**src/rtl/speck_round_engine.sv**
```systemverilog
// speck_round_engine
//   Iterative SPECK32/64 encryption core. It runs one round per clock and
//   expands the key schedule on the fly, so only the current round key k and
//   the three pending l words are stored.
//
// state | meaning
// IDLE  | waiting for a block; in_ready high
// RUN   | one round per cycle; round counter holds the index of the round in flight
// DONE  | ciphertext presented; waiting for out_ready
//
// Ports
//   clk       : clock, rising edge
//   rst_n     : asynchronous reset, active low
//   in_valid  : pt_x / pt_y / key are valid
//   in_ready  : engine is idle and will accept a block
//   pt_x/pt_y : plaintext upper/lower 16-bit words
//   key       : {l2, l1, l0, k0}
//   out_valid : ct_x / ct_y hold the ciphertext
//   out_ready : consumer accepts the ciphertext
//   ct_x/ct_y : ciphertext upper/lower 16-bit words
module speck_round_engine #(
  parameter int ROUNDS = 22,
  parameter int ALPHA  = 7,
  parameter int BETA   = 2
) (
  input  logic        clk,
  input  logic        rst_n,
  input  logic        in_valid,
  output logic        in_ready,
  input  logic [15:0] pt_x,
  input  logic [15:0] pt_y,
  input  logic [63:0] key,
  output logic        out_valid,
  input  logic        out_ready,
  output logic [15:0] ct_x,
  output logic [15:0] ct_y
);

  typedef enum logic [1:0] {
    IDLE = 2'd0,
    RUN  = 2'd1,
    DONE = 2'd2
  } state_t;

  localparam logic [4:0] LAST_ROUND = 5'(ROUNDS - 1);

  state_t      state;
  state_t      state_nxt;
  logic [15:0] x, y, k, l0, l1, l2;
  logic [4:0]  rnd;

  logic [15:0] x_nxt, y_nxt, k_nxt, l_new;

  function automatic logic [15:0] ror16(input logic [15:0] v);
    return (v >> ALPHA) | (v << (16 - ALPHA));
  endfunction

  function automatic logic [15:0] rol16(input logic [15:0] v);
    return (v << BETA) | (v >> (16 - BETA));
  endfunction

  // One round and one key-schedule step; both adds wrap modulo 2^16.
  always_comb begin
    x_nxt = (ror16(x) + y) ^ k;
    y_nxt = rol16(y) ^ x_nxt;
    l_new = (k + ror16(l0)) ^ {11'b0, rnd};
    k_nxt = rol16(k) ^ l_new;
  end

  // State register
  always_ff @(posedge clk or negedge rst_n) begin
    if (!rst_n) begin
      state <= IDLE;
    end else begin
      state <= state_nxt;
    end
  end

  // Next-state logic
  always_comb begin
    state_nxt = state;
    case (state)
      IDLE: if (in_valid) state_nxt = RUN;
      RUN:  if (rnd == LAST_ROUND) state_nxt = DONE;
      DONE: if (out_ready) state_nxt = IDLE;
      default: state_nxt = IDLE;
    endcase
  end

  // Outputs; ct is forced to zero outside DONE so intermediate rounds never leak.
  always_comb begin
    in_ready  = (state == IDLE);
    out_valid = (state == DONE);
    ct_x      = 16'h0;
    ct_y      = 16'h0;
    if (state == DONE) begin
      ct_x = x;
      ct_y = y;
    end
  end

  // Datapath: the last RUN cycle also advances the key schedule, which is
  // harmless because the words are reloaded on the next accept.
  always_ff @(posedge clk or negedge rst_n) begin
    if (!rst_n) begin
      x   <= 16'h0;
      y   <= 16'h0;
      k   <= 16'h0;
      l0  <= 16'h0;
      l1  <= 16'h0;
      l2  <= 16'h0;
      rnd <= 5'd0;
    end else begin
      case (state)
        IDLE: begin
          if (in_valid) begin
            x   <= pt_x;
            y   <= pt_y;
            k   <= key[15:0];
            l0  <= key[31:16];
            l1  <= key[47:32];
            l2  <= key[63:48];
            rnd <= 5'd0;
          end
        end
        RUN: begin
          x   <= x_nxt;
          y   <= y_nxt;
          k   <= k_nxt;
          l0  <= l1;
          l1  <= l2;
          l2  <= l_new;
          rnd <= rnd + 5'd1;
        end
        default: ;
      endcase
    end
  end

endmodule

```
**config.mk**
```make
export PLATFORM = ihp-sg13g2
export DESIGN_NAME = speck_round_engine
export DESIGN_NICKNAME = d
export VERILOG_FILES = /design/src/rtl/speck_round_engine.sv
export SDC_FILE = /design/constraint.sdc
export NUM_CORES = 1
export LEC_CHECK = 0
export ABC_AREA = 1
export BUFFER_PORTS_ARGS = -buffer_cell sg13g2_buf_2
export CAP_MARGIN = 15
export CORE_MARGIN = 17
export CORE_UTILIZATION = 35
export CTS_BUF_LIST = sg13g2_buf_8 sg13g2_buf_16
export CTS_CLUSTER_SIZE = 8
export DETAILED_ROUTE_END_ITERATION = 8
export PLACE_DENSITY = 0.63
export SYNTH_ARGS = -nofsm -noshare
export SYNTH_HDL_FRONTEND = slang
export SYNTH_SLANG_ARGS = --single-unit
```
**constraint.sdc**
```tcl
create_clock -name clk -period 1.6 [get_ports clk]
set_input_delay 0.32 -clock clk [delete_from_list [all_inputs] [get_ports clk]]
set_output_delay 0.32 -clock clk [all_outputs]
set_load 0.02 [all_outputs]
```
=== Yosys cells after proc, flatten, opt, wreduce, memory -nomap -nowiden ===
Cells that the tools add are included.

* Register bits after elaboration: 103
* Input bits: 100
* Output and inout bits: 34
* Word-level logic and storage cells: 49

* Add/sub/neg operators: 3
* Eq/ne operators: 6
* Multiplexer cells: 20
* Bitwise operators: 8
* Reduce and logical (&&, ||, !) cells: 4

{| class="wikitable"
|+ Operator list
! cell !! number
|-
| $pmux 16 s2 || 6
|-
| $mux 16 || 8
|-
| $xor 16x16->16 || 3
|-
| $add 16x16->16 || 2
|-
| $or 16x2->16 || 2
|-
| $or 9x16->16 || 2
|-
| $xor 16x5->16 || 1
|-
| $pmux 5 s2 || 1
|-
| $mux 2 || 3
|-
| $pmux 2 s3 || 1
|-
| $add 5x1->5 const B || 1
|-
| $eq 5x5->1 const B || 1
|-
| $mux 5 || 1
|-
| $ne 2x2->1 const B || 2
|-
| $reduce_and 3->1 || 1
|-
| $eq 2x1->1 const B || 1
|-
| $eq 2x2->1 const B || 1
|-
| $logic_not 2->1 || 1
|-
| $ne 2x1->1 const B || 1
|-
| $reduce_and 2->1 || 1
|-
| $reduce_bool 2->1 || 1
|}

=== Depth between registers and ports, before layout ===
* Depth in word-level cells: 5
* Gate-level depth with buffers: 24
* Mapped depth without buffers: 23

=== Worst setup path before layout ===
OpenSTA, ideal clock, no wires.

* Path type: register to register
* From: reg k[0]
* To: reg k[14]
* Setup time: 0.118 ns
* Arrival: 1.608 ns
* Required time: 1.482 ns
* Path slack: -0.126 ns
* Cell stages (with the launch flop): 23
* Buffers on the path: 1
* Period minus slack after synthesis: 1.726 ns
* Cell sequence: dfrbpq_1 -> buf_16 -> nand2_2 -> o21ai_1 -> nand2_2 -> nand2_2 -> nand2_2 -> nand2_2 -> nand2_2 -> nand2b_2 -> nand2b_2 -> nand2b_2 -> nand3b_1 -> nand2b_2 -> nand3_1 -> nand2b_2 -> nand3_1 -> nand2b_2 -> nand3_1 -> nand3_1 -> nand3_1 -> nand2b_2 -> nand2_2

* Word-level cells in the longest chain between the ends: 4

{| class="wikitable"
|+ Ends and longest elaborated chain
! element !! line !! text
|-
| start: declaration || 49 || <nowiki>logic [15:0] x, y, k, l0, l1, l2;</nowiki>
|-
| start signal: assignment || 119 || <nowiki>k <= key[15:0];</nowiki>
|-
| start signal: assignment || 129 || <nowiki>k <= k_nxt;</nowiki>
|-
| $add 16x16->16 || 66 || <nowiki>l_new = (k + ror16(l0)) ^ {11'b0, rnd};</nowiki>
|-
| $xor 16x5->16 || 66 ||
|-
| $xor 16x16->16 || 67 || <nowiki>k_nxt = rol16(k) ^ l_new;</nowiki>
|-
| $pmux 16 s2 || 114 || <nowiki>case (state)</nowiki>
|}

Every way passes these cells.
A chain may end at the register's enable or synchronous reset.

=== Worst setup path after layout ===
* From: reg x[8]
* To: reg y[15]

* Word-level cells in the longest chain between the ends: 5

{| class="wikitable"
|+ Ends and longest elaborated chain
! element !! line !! text
|-
| start: declaration || 49 ||
|-
| start signal: assignment || 117 || <nowiki>x <= pt_x;</nowiki>
|-
| start signal: assignment || 127 || <nowiki>x <= x_nxt;</nowiki>
|-
| $or 9x16->16 || 55 || <nowiki>return (v >> ALPHA) | (v << (16 - ALPHA));</nowiki>
|-
| $add 16x16->16 || 64 || <nowiki>x_nxt = (ror16(x) + y) ^ k;</nowiki>
|-
| $xor 16x16->16 || 64 ||
|-
| $xor 16x16->16 || 65 || <nowiki>y_nxt = rol16(y) ^ x_nxt;</nowiki>
|-
| $pmux 16 s2 || 114 ||
|-
| end signal: assignment || 118 || <nowiki>y <= pt_y;</nowiki>
|-
| end signal: assignment || 128 || <nowiki>y <= y_nxt;</nowiki>
|-
| end: declaration || 49 ||
|}

Every way passes these cells.

==> metrics.cfg <==
[worst_hold_path]
hp-class=input port to flop

[floorplanning]
die_y_um=222
start_util_pct=35.6
die_w_um=222
die-area_mm2=0.0493
coreArea_mm2=0.0348
ios=134
taps=0
num_rows=49

[finish]
syn2layout_area_growth_pct=27.1
final_common_cell=buf_1
fin_cells=1265
nets=1358
diodes=0
drive_gt1_share_pct=20.3
layout_common_cells=171 x buf_1, 152 x buf_2, 148 x o21ai_1
fill_cells=2205

[clocking]
path_clk_slew_ns=0.03
insertion_delay_ns=0.30
cts_hold_buf=0
numCtsBuffers=17
cts_sinks=103
cts_max_level=4
cts.root.buffer_cell=buf_8
cts_tree=built
cts_max_path_buffers=2

[sta]
grt_setup_unrepaired=yes
drv_fanout=1
fin_crit_sh_pct=113
hold_viol=0
relSlewSlack_pct=88.7
fmax_ghz=0.554
tightest_slew_ns=0.284
fin_crit_ns=1.81
finalSetupViolCount=27
setup_ws_ns=-0.205
final_max_slew_viol_count=0
fin_worst_skew_ns=0.00511

[logic_synthesis]
syn_nets=1056
yosysSeqAreaShare_pct=40.7
ys_ff_latch=103
avgSynthCellArea_um2=13.0
netlist_area_mm2=0.0124
ys_types=27
syn_inst=956
yosys_warnings=1

[drt]
wl_metal2_um=16500
vias_per_cell=5.68
drtIter0Drc=367
dr.pass1.iters=4
wl_metal4_um=796
wl_metal3_um=15100
drc=0
avgRoutedWirePerCell_um=25.6
wl_um=32400
via_count=7188
antenna_left=0

[global_route]
grt_max_degree=17
grt_pass1_vias=7347
grt_pass1_wl_um=48600
grt_use_total_pct=8.67
antenna_found_initial=0
grt.overflow.total=0

[placed_design]
portBuffers=133
dp_cells=1203
gp_congestion=0.536
dpl_worst_slack_ns=-0.170
detailed_place_hpwl_um=26400

[critical_path]
worstSetupStartpointType=flop
crit_arrival_ns=1.99
worst-path-max-fanout=3
crit_type=flop to flop
worstPathRequired_ns=1.79
end_kind=flop

[run_status]
run_status=finished, violations left
violations=fanout limit, setup timing

[flow_run]
drv_cap=0

-- per-stage QoR --
stage / utilization (%) / hold WS, ns / instance area, µm² / setup TNS (ns)
6_report: 45.3 / 0.218 / 15700 / -3.11
5_1_grt: 45.3 / 0.195 / 15700 / -8.01
4_1_cts: 45.2 / 0.196 / 15700 / -2.64
3_5_place_dp: 41.7 / 0.293 / 14500 / -1.64
3_3_place_gp: 41.7 / 0.290 / 14500 / -0.789
2_1_floorplan: - / 0.268 / 12400 / -0.256
-- cell families after synthesis --
kind of cell / share of synthesized area (%)
flops: 40.7
buf+inv: 8.61
xor+xnor: 6.09
simple gates: 23.9
compound gates: 20.7
-- what timing repair did --
| action | 4_1_cts | 5_1_grt |
|---|---|---|
| gates resized for setup | 27 | 22 |
| setup buffers | 51 | 24 |
| setup endpoints to repair | 30 | 70 |
| pin swaps | 19 | 24 |
-- sequential cells by signal, summed over array words and instances (netlist names) --
register	count
state	2
l0	16
x	16
y	16
l2	16
rnd	5
k	16
l1	16
-- critical path, cell delays in order (launching register included) --
cell and delay, ns:
dfrbpq_2 0.20, nor2_2 0.05, o21ai_1 0.13, nand2_1 0.09, nand2_2 0.05, nand2_2 0.05, nand3_1 0.06, nand3_1 0.10
nand2_1 0.07, nand3_1 0.10, nand2_1 0.05, nand3_1 0.08, nand2_2 0.05, nand2_2 0.05, nand2_2 0.04, buf_1 0.08
nand2_2 0.05, nand2_2 0.04, nand3_1 0.11, nand2_1 0.05, nand2_1 0.06, nand3_1 0.05, nand2_1 0.05, nand2_1 0.03
-- cell usage after synthesis --
master	number	share of area, %
a21o_1	20	2.1
nand2b_1	30	2.2
a21oi_1	88	6.4
a221oi_1	1	0.12
buf_1	43	2.5
nand3b_1	1	0.10
nand3_1	35	2.6
and2_1	3	0.22
nand2_1	137	8.0
dfrbpq_1	103	41
nor3_1	9	0.66
nand4_1	2	0.18
o21ai_1	148	11
buf_4	2	0.23
inv_1	120	5.3
nor2b_1	6	0.44
xnor2_1	43	5.0
nor2_1	101	5.9
buf_16	1	0.37
and3_1	1	0.10
nor2_2	1	0.088
xor2_1	9	1.1
buf_2	3	0.22
nand2b_2	10	1.2
a22oi_1	14	1.2
nand2_2	24	2.1
nor4_1	1	0.088
-- path summary, 6_finish.rpt --
| check | from | to | slack (ns) | cells after the start |
|---|---|---|---|---|
| setup / recovery | x[8] | y[15] | -0.21 | 23 |
| hold / removal | out_ready | state[1] | 0.22 | 3 |
| setup reg to reg | x[8] | y[15] | -0.21 | 23 |
| hold reg to reg | l1[2] | l1[2] | 0.30 | 2 |
| max in group asynchronous | rst_n | x[12] | 0.81 | 3 |
| min in group asynchronous | rst_n | l2[4] | 0.25 | 1 |
-- per-layer routing --
| metal | global-route usage, % | vias up | part of all wire, % |
|---|---|---|---|
| Metal1 | - | 3786 | - |
| Metal2 | 20.6 | 3254 | 51 |
| Metal3 | 14.6 | 146 | 47 |
| Metal4 | 0.0711 | 2 | 2.5 |
| Metal5 | 0 | - | 0.080 |
-- layout make-up --
class / count / area [µm²] / share of cell area [%]
inverter: 120 / 657 / 4.17
multi-input combinational: 684 / 6420 / 40.8
sequential: 103 / 5060 / 32.1
clock inverter: 9 / 49.0 / 0.311
clock buffer: 17 / 749 / 4.76
timing repair buffer: 332 / 2810 / 17.8
Power is not shown: default switching activity piles up to over one toggle a cycle in this logic, so the estimate is an artifact.
